## config.mk

```make
export PLATFORM = ihp-sg13g2
export DESIGN_NAME = clfsr_keystream
export DESIGN_NICKNAME = d
export VERILOG_FILES = /design/src/rtl/clfsr_pkg.sv /design/src/rtl/chaotic_map.sv /design/src/rtl/clfsr_keystream.sv
export SDC_FILE = /design/constraint.sdc
export NUM_CORES = 1
export LEC_CHECK = 0
export BUFFER_PORTS_ARGS = -buffer_cell sg13g2_buf_2
export CAP_MARGIN = 20
export CORE_AREA = 20 20 292 295
export CTS_CLUSTER_DIAMETER = 60
export DETAILED_ROUTE_END_ITERATION = 6
export DIE_AREA = 0 0 312 315
export GPL_TIMING_DRIVEN = 0
export PLACE_DENSITY = 0.67
export SLEW_MARGIN = 20
export SYNTH_ARGS = -nofsm -noshare
export SYNTH_HDL_FRONTEND = slang
export SYNTH_SLANG_ARGS = --single-unit
```

## constraint.sdc

```tcl
create_clock -name clk -period 4.1 [get_ports clk]
set_clock_uncertainty 0.1 [all_clocks]
set_input_delay 0.82 -clock clk [delete_from_list [all_inputs] [get_ports clk]]
set_output_delay 0.82 -clock clk [all_outputs]
set_load 0.1 [all_outputs]
```

## src/rtl/clfsr_pkg.sv

```systemverilog
// clfsr_pkg: shared FSM type, default constants and Q-format helpers for the keystream generator
package clfsr_pkg;
  typedef enum logic [1:0] {IDLE, RUN, HOLD} state_t;
  localparam logic [15:0] DEF_TAP_MASK = 16'hB400;
  localparam logic [15:0] DEF_X_SEED = 16'h7EF0;
  function automatic int one_q(input int xw);
    return (1 << (xw - 1)) - 1;
  endfunction
  function automatic int q_shift(input int xw);
    return xw - 2;
  endfunction
endpackage

```

## src/rtl/chaotic_map.sv

```systemverilog
// chaotic_map: fixed-point x' = 1 - 2x^2 with saturation and a fixed-point (degenerate orbit) flag
module chaotic_map
  import clfsr_pkg::*;
#(
  parameter int X_W = 16
) (
  input  logic signed [X_W-1:0] x,
  output logic signed [X_W-1:0] x_next,
  output logic                  degen
);
  localparam int SH = q_shift(X_W);
  localparam logic signed [X_W:0] ONE = (X_W+1)'(one_q(X_W));
  logic signed [2*X_W-1:0] p;
  logic [2*X_W-1:0] sh;
  logic [X_W-1:0] t;
  logic signed [X_W:0] d;
  // square, rescale to 2x^2, saturate, subtract from one and clamp back to X_W bits
  always_comb begin
    p = x * x;
    sh = $unsigned(p >>> SH);
    t = |sh[2*X_W-1:X_W] ? '1 : sh[X_W-1:0];
    d = ONE - $signed({1'b0, t});
    x_next = d[X_W] == d[X_W-1] ? d[X_W-1:0] : {d[X_W], {(X_W-1){~d[X_W]}}};
    degen = x_next == x;
  end
endmodule

```

## src/rtl/clfsr_keystream.sv

```systemverilog
// clfsr_keystream: multi-channel chaotic-LFSR keystream generator with seeding and valid/ready output
module clfsr_keystream
  import clfsr_pkg::*;
#(
  parameter int                NUM_CH   = 3,
  parameter int                LFSR_W   = 16,
  parameter logic [LFSR_W-1:0] TAP_MASK = DEF_TAP_MASK,
  parameter int                WORD_W   = 8,
  parameter int                X_W      = 16,
  parameter logic [X_W-1:0]    X_SEED   = DEF_X_SEED,
  parameter int                CNT_W    = 32
) (
  input  logic                       clk,
  input  logic                       rst_n,
  input  logic                       enable,
  input  logic                       seed_valid,
  output logic                       seed_ready,
  input  logic [NUM_CH*LFSR_W-1:0]   seed_lfsr,
  input  logic [X_W-1:0]             seed_x,
  output logic                       key_valid,
  input  logic                       key_ready,
  output logic [NUM_CH*WORD_W-1:0]   key_data,
  output logic [CNT_W-1:0]           word_count,
  output logic                       x_reinit
);
  localparam int BW = $clog2(WORD_W);
  state_t state, state_d;
  logic signed [X_W-1:0] x, x_next;
  logic degen, load, step, last;
  logic [BW-1:0] bit_cnt;
  logic [NUM_CH*WORD_W-1:0] word;
  chaotic_map #(.X_W(X_W)) u_map (
    .x      (x),
    .x_next (x_next),
    .degen  (degen)
  );
  for (genvar c = 0; c < NUM_CH; c++) begin : g_ch
    logic [LFSR_W-1:0] lfsr, seed;
    logic [WORD_W-1:0] shreg;
    logic b;
    assign seed = seed_lfsr[c*LFSR_W +: LFSR_W];
    assign b = lfsr[LFSR_W-1] ^ x[X_W-1];
    assign word[c*WORD_W +: WORD_W] = {shreg[WORD_W-2:0], b};
    // per-channel LFSR (zero seeds replaced to avoid lockup) and MSB-first bit packer
    always_ff @(posedge clk or negedge rst_n)
      if (!rst_n) begin
        lfsr <= LFSR_W'(c + 1);
        shreg <= '0;
      end else if (load) begin
        lfsr <= seed == '0 ? LFSR_W'(c + 1) : seed;
      end else if (step) begin
        lfsr <= {lfsr[LFSR_W-2:0], ^(lfsr & TAP_MASK)};
        shreg <= word[c*WORD_W +: WORD_W];
      end
  end
  // control decode and next-state selection
  always_comb begin
    seed_ready = state == IDLE;
    load = seed_ready && seed_valid;
    step = state == RUN;
    last = step && bit_cnt == BW'(WORD_W - 1);
    state_d = state;
    if (seed_ready && enable) state_d = RUN;
    if (last) state_d = HOLD;
    if (state == HOLD && key_ready) state_d = enable ? RUN : IDLE;
  end
  // chaotic state, bit counter, output word register and handshake bookkeeping
  always_ff @(posedge clk or negedge rst_n)
    if (!rst_n) begin
      state <= IDLE;
      x <= X_SEED;
      bit_cnt <= '0;
      key_data <= '0;
      key_valid <= 1'b0;
      word_count <= '0;
      x_reinit <= 1'b0;
    end else begin
      state <= state_d;
      x_reinit <= step && degen;
      if (load) begin
        x <= seed_x;
        bit_cnt <= '0;
      end else if (step) begin
        x <= degen ? X_SEED : x_next;
        bit_cnt <= last ? '0 : bit_cnt + BW'(1);
      end
      if (last) begin
        key_data <= word;
        key_valid <= 1'b1;
      end else if (state == HOLD && key_ready) begin
        key_valid <= 1'b0;
        word_count <= word_count + CNT_W'(1);
      end
    end
endmodule

```

==> reports/metrics.yaml, run 1 <==
outcome:
  run_status: "finished, violations left"
  violations: "fanout limit, setup timing"
timing:
  grt_setup_unrepaired: "yes"
  period_minus_slack_ns: 4.21
  fin_tns_setup_ns: -0.629
  hold_viol_final: 0
  layout_setup_ws_ns: -0.108
  timing.final.crit_share: 1.03
  setup_violations: 13
  hold_ws_ns: 0.185
  drv_fanout: 1
  drv_slew: 0
  maxSlewHeadroom: 0.830
  worstMarginPinSlew_ns: 0.425
  fmax_mhz: 238
place:
  globalplace.congestion: 0.546
  hpwl_um: 84200
  place_inst: 3294
  numPortBuffers: 127
  post-place-ws_ns: -1.28
setup_path:
  r2r_start: "x[4]"
  end_kind: "flop"
  cp.arrival_ns: 4.33
  start_kind: "flop"
  worstSetupPathType: "reg2reg"
  cp_slowest_cell: "dfrbpq_2"
  slowest_delay_ns: 0.24
  reg2reg_depth: 33
  crit_path_end: "x[15]"
  cp.required_ns: 4.22
  rr_endpoint: "x[15]"
  ff2ff_setup_slack_ns: -0.11
  crit_fanout: 5
  cp-startpoint: "x[4]"
global_route:
  gr-total-overflow: 0
  grt_use_total: 0.136
  grt_max_degree: 17
  grt_pass1_vias: 22400
  grt_pass1_wl_um: 159000
  antenna_found_initial: 0
synthesis:
  synth_cells: 3011
  yosys.cell_types.count: 39
  synth_seq_cells: 148
  synth_area_per_cell_um2: 12.1
  synth_area_leaders: "dfrbpq_1 (20%), xnor2_1 (13%), o21ai_1 (7.1%)"
  netlist_area_mm2: 0.0366
  synth_top_area_share: 0.198
  yosysTopAreaCell: "dfrbpq_1"
  yosysWarnings: 1
  ys_seq_area_frac: 0.198
  synth_nets: 3080
die:
  die-area_mm2: 0.0983
  die_x_um: 312
  dieHeight_um: 315
  tap_cells: 0
  core-area_mm2: 0.0739
  rows: 72
  io_pins: 128
  initial_utilization: 0.495
route:
  firstDrtPassIters: 5
  viasPerCell: 6.70
  num_vias: 24800
  drt_wl_total_um: 110000
  wl_per_cell_um: 29.7
  drtIter0Drc: 2272
  drcViolationCount: 0
  ant_nets: 0
final_layout:
  drive_gt1_frac: 0.181
  final_common_cell: "buf_1"
  nNetsFinal: 3765
  stdcell_count: 3706
  n_antenna_cell: 0
  layout_common_cells: "buf_1 (523), xnor2_1 (339), nand2_1 (310)"
  area_delta_synth_final_pct: 25.1
worst_hold_path:
  hold_path.class: "reg2reg"
  min-delay-start: "word_count[31]"
clock_tree:
  htreeDepth: 5
  cts_tree: "built"
  cts.sinks: 148
  clkTransAtPathRegs_ns: 0.03
  cts_buffers: 49
  clk_path_buf_depth: 3
  root_buffer: "buf_8"
  insertion_delay_ns: 0.37
job:
  maxCapViolCount: 0
layer usage:
layer / wire [um] / global-route usage
Metal3: 46700 / 0.211
Metal4: 11700 / 0.0171
Metal5: 552 / 0.000658
Metal2: 51100 / 0.331
critical path, delay by kind of cell, from the launching register on:
family / cells / cell delay, ns
compound gates: 10 / 1.23
buf+inv: 10 / 0.85
simple gates: 7 / 0.78
flops: 1 / 0.24
xor+xnor: 6 / 0.87
Yosys cell counts, drive strengths merged:
cell	n
mux2	70
nand3	99
nand4	36
nor4	42
or4	8
inv	83
or2	55
o21ai	286
dfrbpq	148
buf	324
a221oi	51
and3	15
nor3	68
nand2	331
a22oi	114
nand2b	70
or3	21
nor2b	78
nand3b	18
nor2	292
a21oi	213
and2	64
xnor2	339
a21o	66
and4	9
xor2	111
final cells by class:
| type | count | area, um2 |
|---|---|---|
| clock buffer | 49 | 1500 |
| fill | 3988 | 28200 |
| multi-input combinational | 2456 | 26200 |
| clock inverter | 12 | 65.3 |
| timing repair buffer | 646 | 6560 |
| inverter | 83 | 479 |
| sequential | 148 | 7270 |
| buffer | 312 | 3710 |
timing repair:
item,CTS,global route
resized for setup,266,201
pin swaps,166,207
endpoints found under the setup margin,17,20
hold buffers,0,0
cloned,0,0
setup buffers,222,151
how the worst min path moves through the flow:
stage               slack, ns  depth (start not counted)         endpoint
CTS                      0.19                          2  g_ch[2].lfsr[8]
floorplan                0.16                          1  g_ch[1].lfsr[1]
detailed placement       0.18                          2  g_ch[1].lfsr[7]
finish                   0.18                          1   word_count[31]
global placement         0.17                          1   word_count[31]
global route             0.20                          1   word_count[17]
registers in the layout (all words and copies together) (netlist names):
| signal | flops |
|---|---|
| word_count | 32 |
| bit_cnt | 3 |
| state | 2 |
| g_ch.lfsr | 48 |
| x | 16 |
| g_ch.shreg | 21 |
| key_data | 24 |
| x_reinit | 1 |
| key_valid | 1 |
per-stage QoR:
step | area, um2 | utilization
floorplan | 36600 | -
global placement | 37700 | 0.510
detailed placement | 38900 | 0.526
CTS | 43300 | 0.586
global route | 45800 | 0.619
finish | 45800 | 0.619
cells by family (layout without fill, tap and decap cells):
group	count (synthesis)	after routing	share of synthesized area
and+or+nand+nor	1206	1206	0.283
AOI/OAI and AO/OA	730	730	0.203
xor gates and xnor gates	450	450	0.179
buffers and inverters	407	1102	0.102
DFF	148	148	0.198
muxes	70	70	0.0347
Power of run 1 is not shown: default switching activity piles up to over one toggle a cycle in this logic, so the estimate is an artifact.
==> inputs of run 2 (changes only) <==
--- a/config.mk
+++ b/config.mk
@@ -5,12 +5,13 @@
 export SDC_FILE = /design/constraint.sdc
 export NUM_CORES = 1
 export LEC_CHECK = 0
+export ABC_AREA = 1
 export BUFFER_PORTS_ARGS = -buffer_cell sg13g2_buf_2
 export CAP_MARGIN = 20
-export CORE_AREA = 20 20 292 295
+export CORE_AREA = 20 20 280 283
 export CTS_CLUSTER_DIAMETER = 60
 export DETAILED_ROUTE_END_ITERATION = 6
-export DIE_AREA = 0 0 312 315
+export DIE_AREA = 0 0 300 303
 export GPL_TIMING_DRIVEN = 0
 export PLACE_DENSITY = 0.67
 export SLEW_MARGIN = 20
==> run 2 against run 1 <==
Against the previous run:
- the flow finishes with violations (fanout limit)
- clock-buffer cell count unchanged
- critical path depth decreased by 1
- cell area decreased by 17%
- core utilization decreased by 4.8 points
- global-route usage decreased by 2.3 points
- area after synthesis decreased by 8.3%
- non-clock buffer count decreased by 551
- wire length decreased by 26%
- via count decreased by 20%
- sequential share of layout area increased by 3.2 points
- largest cell class unchanged
- highest routed layer unchanged
==> reports/metrics.yaml, run 2 <==
die:
  die_x_um: 300  # -3.8%
  tap_cells: 0  # unchanged
  dieHeight_um: 303  # -3.8%
  io_pins: 128  # unchanged
  rows: 68  # -5.6%
  die-area_mm2: 0.0909  # -7.5%
  initial_utilization: 0.502  # +0.00782
  core-area_mm2: 0.0667  # -9.7%
final_layout:
  ff_latch_area_mm2: 0.00725  # -0.22%
  top_register: "g_ch.lfsr"
  reg_top3: "g_ch.lfsr (48), word_count (32), key_data (24)"
  multi_input_area_mm2: 0.0227  # -13%
  final_common_cell: "nand2_1"
  area_delta_synth_final_pct: 13.6
  nNetsFinal: 3446  # -8.5%
  drive_gt1_frac: 0.174  # -0.00630
  num-fill-cells: 3945  # -1.1%
  n_antenna_cell: 0  # unchanged
  layout_common_cells: "nand2_1 (689), inv_1 (367), nand3_1 (349)"
  largest_reg_flops: 48  # unchanged
setup_path:
  slowest_delay_ns: 0.21  # -0.03 ns
  cp.arrival_ns: 4.06  # -0.27 ns
  cp_slowest_cell: "xor2_1"
  start_kind: "flop"
  end_kind: "flop"
  crit_path_frequent_cell: "buf_1"
  cp.required_ns: 4.25  # +0.03 ns
  worstSetupPathType: "reg2reg"
  crit_fanout: 8  # +3
place:
  globalplace.congestion: 0.567  # +3.8%
  hpwl_um: 67900  # -19%
  numPortBuffers: 127  # unchanged
pwr:
  total_power_w: 0.00361
  ir_worst_vdd_mv: 5.70
  p_per_area_mw_per_mm2: 94.7
  p_leak_nw: 1990
route:
  num_vias: 20000  # -20%
  ant_nets: 0  # unchanged
  drtIter0Drc: 1095  # -52%
  wl_per_cell_um: 24.1  # -19%
  drt_wl_total_um: 81600  # -26%
  firstDrtPassIters: 5  # unchanged
  viasPerCell: 5.90  # -12%
  drcViolationCount: 0  # unchanged
  wl_metal4_um: 4580  # -61%
  dr_wl_metal3_um: 35500  # -24%
  top_layer_used: "Metal5"
  wl_metal2_um: 41000  # -20%
synthesis:
  synth_most_common_cell: "nand2_1"
  synth_area_leaders: "dfrbpq_1 (22%), nand2_1 (15%), xnor2_1 (10%)"
  yosys-top-cells-count: "nand2_1 (715), inv_1 (356), nand3_1 (349)"
  synth_cells: 3024  # +0.43%
  synth_nets: 3093  # +0.42%
  yosysTopAreaCell: "dfrbpq_1"
  synth_area_per_cell_um2: 11.1  # -8.7%
  yosysWarnings: 1  # unchanged
  synthFlopType: "dfrbpq_1"
  ys_seq_area_frac: 0.216  # +0.0179
  synth_top_area_share: 0.216  # +0.0179
  yosys.cell_types.count: 35  # -10%
  netlist_area_mm2: 0.0335  # -8.3%
  synth_seq_cells: 148  # unchanged
clock_tree:
  clkTransAtPathRegs_ns: 0.03  # about the same
  root_buffer: "buf_8"
  htreeDepth: 5  # unchanged
  postCtsHoldBufs: 0  # unchanged
  insertion_delay_ns: 0.37  # about the same
  cts.sinks: 148  # unchanged
  cts_buffers: 49  # unchanged
  clk_path_buf_depth: 3  # unchanged
  cts_tree: "built"
global_route:
  grt_use_total: 0.113  # -0.0233
  grt_pass1_vias: 19100  # -15%
  grt_pass1_wl_um: 124000  # -22%
  antenna_found_initial: 0  # unchanged
  grt_max_degree: 17  # unchanged
  gr-total-overflow: 0  # unchanged
job:
  maxCapViolCount: 0  # unchanged
timing:
  setup_violations: 0  # -13
  period_minus_slack_ns: 3.91  # -0.297 ns
  drv_slew: 0  # unchanged
  drv_fanout: 1  # unchanged
  timing.final.crit_share: 0.954  # -0.0725
  hold_viol_final: 0  # unchanged
  grt_setup_unrepaired: "yes"
  maxSlewHeadroom: 0.886  # +0.0558
  worstMarginPinSlew_ns: 0.285  # -0.140 ns
  fin_tns_setup_ns: 0  # +0.629 ns
  fmax_mhz: 256  # +7.6%
outcome:
  violations: "fanout limit"
  run_status: "finished, violations left"
worst_hold_path:
  hold_path.class: "reg2reg"
run 2: changes by cell type after synthesis, sizes merged, moves of 56 or more:
cell   change
a21o      -56
nor3      -59
inv      +308
o21ai    -134
nand2    +503
xnor2    -106
nand3    +250
mux2      -65
buf      -219
run 2: what timing repair did:
item,in CTS,in global routing
setup buffers,3,81
pin swaps,3,79
cloned,0,0
setup endpoints to repair,17,19
gates resized for setup,20,94
run 2: cell families (layout without fill, tap and decap cells):
kind of cell,count (synthesis),after routing,synth area share
simple gates,1633,1633,0.403
buf+inv,496,859,0.116
compound gates,423,423,0.124
xor+xnor,319,319,0.138
flops,148,148,0.216
mux,5,5,0.00271
run 2: area by class of cell:
class | instances | area share
clock inverter | 12 | 0.00171
inverter | 391 | 0.0603
sequential | 148 | 0.190
multi-input combinational | 2380 | 0.596
timing repair buffer | 303 | 0.0700
buffer | 104 | 0.0425
clock buffer | 49 | 0.0395
run 2: per-layer routing:
layer / track usage / up-vias
Metal1: - / 10400
Metal3: 0.183 / 656
Metal4: 0.00581 / 25
Metal5: 0.00249 / -
Metal2: 0.269 / 8865
run 2: path summary, 6_finish.rpt:
path | start | to | slack (ns) | cells past startpoint
worst max-delay path | x[15] | x[13] | 0.19 | 32
worst min-delay path | word_count[31] | word_count[31] | 0.18 | 1
min in group asynchronous | rst_n | word_count[30] | 0.92 | 3
worst min register to register | word_count[31] | word_count[31] | 0.18 | 1
worst max register to register | x[15] | x[13] | 0.19 | 32
max in group asynchronous | rst_n | g_ch[0].lfsr[8] | 2.31 | 5
run 2: power by group:
group	internal (W)	switching (W)
Clock	0.00116	0.000520
Combinational	0.0000214	0.0000388
Sequential	0.00186	0
Total	0.00305	0.000559
run 2: through the flow:
| step | hold WS [ns] | area, um2 | util | setup slack (ns) | std cells |
|---|---|---|---|---|---|
| final | 0.183 | 38100 | 0.571 | 0.189 | 3387 |
| after global placement | 0.170 | 34700 | 0.520 | -0.172 | 3151 |
| after global routing | 0.193 | 38100 | 0.571 | -0.0701 | 3387 |
| after detailed placement | 0.178 | 35400 | 0.530 | -0.581 | 3243 |
| after floorplan | 0.155 | 33500 | - | 0.0801 | 3024 |
| after CTS | 0.186 | 37000 | 0.555 | 0.0110 | 3307 |
run 2: worst max-delay path: cells and delay by family, from the launching register on:
family	cells	cell delay [ns]
AOI/OAI and AO/OA	2	0.29
xor gates and xnor gates	10	1.73
DFF	1	0.19
buffers and inverters	15	1.16
and+or+nand+nor	5	0.31
Power figures use the tool's default switching activity.
==> inputs of run 3 (changes only) <==
--- a/config.mk
+++ b/config.mk
@@ -8,12 +8,14 @@
 export ABC_AREA = 1
 export BUFFER_PORTS_ARGS = -buffer_cell sg13g2_buf_2
 export CAP_MARGIN = 20
-export CORE_AREA = 20 20 280 283
+export CELL_PAD_IN_SITES_DETAIL_PLACEMENT = 2
+export CELL_PAD_IN_SITES_GLOBAL_PLACEMENT = 2
+export CORE_AREA = 20 20 319 322
 export CTS_CLUSTER_DIAMETER = 60
 export DETAILED_ROUTE_END_ITERATION = 6
-export DIE_AREA = 0 0 300 303
+export DIE_AREA = 0 0 339 342
 export GPL_TIMING_DRIVEN = 0
-export PLACE_DENSITY = 0.67
+export PLACE_DENSITY_LB_ADDON = 0.1
 export SLEW_MARGIN = 20
 export SYNTH_ARGS = -nofsm -noshare
 export SYNTH_HDL_FRONTEND = slang
==> run 3 against run 2 <==
Against the previous run:
- the run still ends with fanout limit unresolved
- sequential cell count stayed put
- non-clock buffer count is 97 higher
- critical endpoint is now x[15]
- global-route usage is 0.36 points higher
- worst setup slack better by 0.0018 ns
- final cell count is 2.9% higher
- first-iteration DRC count is 7.9% lower
- largest power group is now the clock network
- largest cell class unchanged
==> reports/metrics.yaml, run 3 (same netlist as run 2, synthesis figures left out) <==
outcome:
  run_status: "finished, violations left"
  violations: "fanout limit"
worst_hold_path:
  hold_path.class: "reg2reg"
  min_delay_path_depth: 1  # unchanged
  whs_endpoint: "g_ch[1].lfsr[1]"
  min-delay-start: "g_ch[1].lfsr[0]"
timing:
  drv_slew: 0  # unchanged
  fmax_mhz: 256  # about the same
  hold_viol_final: 0  # unchanged
  period_minus_slack_ns: 3.91  # -0.00183 ns
  timing.final.crit_share: 0.954  # about the same
  worstMarginPinSlew_ns: 0.331  # +0.0456 ns
  maxSlewHeadroom: 0.868  # -0.0182
  setup_violations: 0  # unchanged
  hold_ws_ns: 0.178  # -0.00519 ns
  drv_fanout: 1  # unchanged
  fin_tns_setup_ns: 0  # unchanged
  grt_setup_unrepaired: "yes"
global_route:
  metal3_usage: 0.173  # -0.0104
  grt_use_metal2: 0.304  # +0.0348
  gr-total-overflow: 0  # unchanged
  grt_max_degree: 17  # unchanged
  grt_use_metal4: 0.00414  # -0.00167
  grt-busiest-layer: "Metal2"
  grt_pass1_wl_um: 160000  # +29%
  grt_pass1_vias: 21900  # +14%
  antenna_found_initial: 0  # unchanged
  grt_use_total: 0.117  # +0.00363
final_layout:
  final_util: 0.450  # -0.120
  area_delta_synth_final_pct: 19.7
  n_antenna_cell: 0  # unchanged
  reg_top3: "g_ch.lfsr (48), word_count (32), key_data (24)"
  nNetsFinal: 3543  # +2.8%
  layout_common_cells: "nand2_1 (647), inv_1 (359), nand3_1 (349)"
  drive_gt1_frac: 0.199  # +0.0244
  final_common_cell: "nand2_1"
  top_register: "g_ch.lfsr"
  largest_reg_flops: 48  # unchanged
route:
  wl_metal4_um: 3090  # -33%
  wl_per_cell_um: 31.3  # +30%
  wl_metal2_um: 61200  # +49%
  firstDrtPassIters: 5  # unchanged
  ant_nets: 0  # unchanged
  viasPerCell: 6.04  # +2.4%
  dr_wl_metal3_um: 44400  # +25%
  num_vias: 21000  # +5.3%
  drt_wl_total_um: 109000  # +34%
  drtIter0Drc: 1009  # -7.9%
  drcViolationCount: 0  # unchanged
pwr:
  ir_worst_vdd_mv: 6.51  # +14%
  p_per_area_mw_per_mm2: 108  # +14%
  p_leak_nw: 3210  # +61%
die:
  io_pins: 128  # unchanged
  die_x_um: 339  # +13%
  die-area_mm2: 0.116  # +28%
  rows: 79  # +16%
  initial_utilization: 0.376  # -0.126
  core-area_mm2: 0.0892  # +34%
  dieHeight_um: 342  # +13%
  tap_cells: 0  # unchanged
setup_path:
  cp.required_ns: 4.17  # -0.08 ns
  end_kind: "flop"
  worstSetupPathType: "reg2reg"
  ff2ff_setup_slack_ns: 0.19  # about the same
  reg2reg_depth: 30  # -6.3%
  slowest_delay_ns: 0.23  # +0.02 ns
  start_kind: "flop"
  cp_slowest_cell: "xor2_1"
  cp.arrival_ns: 3.98  # -0.08 ns
  crit_fanout: 8  # unchanged
  r2r_start: "x[15]"
  rr_endpoint: "x[15]"
  crit_path_frequent_cell: "buf_8"
clock_tree:
  htreeDepth: 5  # unchanged
  insertion_delay_ns: 0.29  # -0.08 ns
  root_buffer: "buf_16"
  clkTransAtPathRegs_ns: 0.02  # about the same
  cts_buffers: 49  # unchanged
  clk_path_buf_depth: 3  # unchanged
  postCtsHoldBufs: 0  # unchanged
  cts.sinks: 148  # unchanged
  cts_tree: "built"
job:
  maxCapViolCount: 0  # unchanged
place:
  globalplace.congestion: 0.536  # -5.4%
  numPortBuffers: 127  # unchanged
  hpwl_um: 86800  # +28%
run 3: per-stage QoR:
step                total power (W)  instance area, um2  worst slack [ns]  std cells
floorplan                   0.00188               33500            0.0801       3024
global placement            0.00194               34700           -0.0483       3151
detailed placement          0.00194               35400            -0.958       3243
CTS                         0.00433               38200           0.00153       3337
global route                0.00441               40100            -0.121       3484
finish                      0.00433               40100             0.191       3484
run 3: repair_timing:
item	4_1_cts	5_1_grt
pin swaps	19	176
setup buffers	33	149
resized for setup	51	187
setup endpoints to repair	20	21
run 3: per-layer routing:
| metal | vias up | part of all wire |
|---|---|---|
| Metal5 | - | 0.0036 |
| Metal4 | 21 | 0.028 |
| Metal3 | 385 | 0.41 |
| Metal2 | 10000 | 0.56 |
| Metal1 | 10600 | - |
run 3: layout make-up:
| cell class | instances | area, um2 |
|---|---|---|
| multi-input cells | 2380 | 23000 |
| repair buffers | 401 | 3680 |
| clock buffers | 49 | 2220 |
| plain buffers | 103 | 1630 |
| clock inverters | 12 | 65.3 |
| flip-flops and latches | 148 | 7250 |
| inverters | 391 | 2320 |
| fillers | 6351 | 49000 |
run 3: worst max-delay path by stage:
stage / end / startpoint / slack [ns] / cells after the start
2_1_floorplan: word_count[31] / key_ready / 0.08 / 33
3_3_place_gp: word_count[31] / key_ready / -0.05 / 34
3_5_place_dp: x[1] / x[3] / -0.96 / 34
4_1_cts: x[1] / x[11] / 0.002 / 37
5_1_grt: x[1] / x[15] / -0.12 / 33
6_report: x[15] / x[15] / 0.19 / 30
run 3: report_power, final:
| part | internal, W | switching [W] |
|---|---|---|
| clock | 0.00174 | 0.000660 |
| sequential | 0.00186 | 0 |
| combinational | 0.0000215 | 0.0000444 |
run 3: critical path: cells and delay by family (launching register included):
family,cells,cell delay (ns)
compound gates,1,0.15
xor+xnor,10,1.80
buf+inv,9,0.78
flops,1,0.19
simple gates,10,0.76
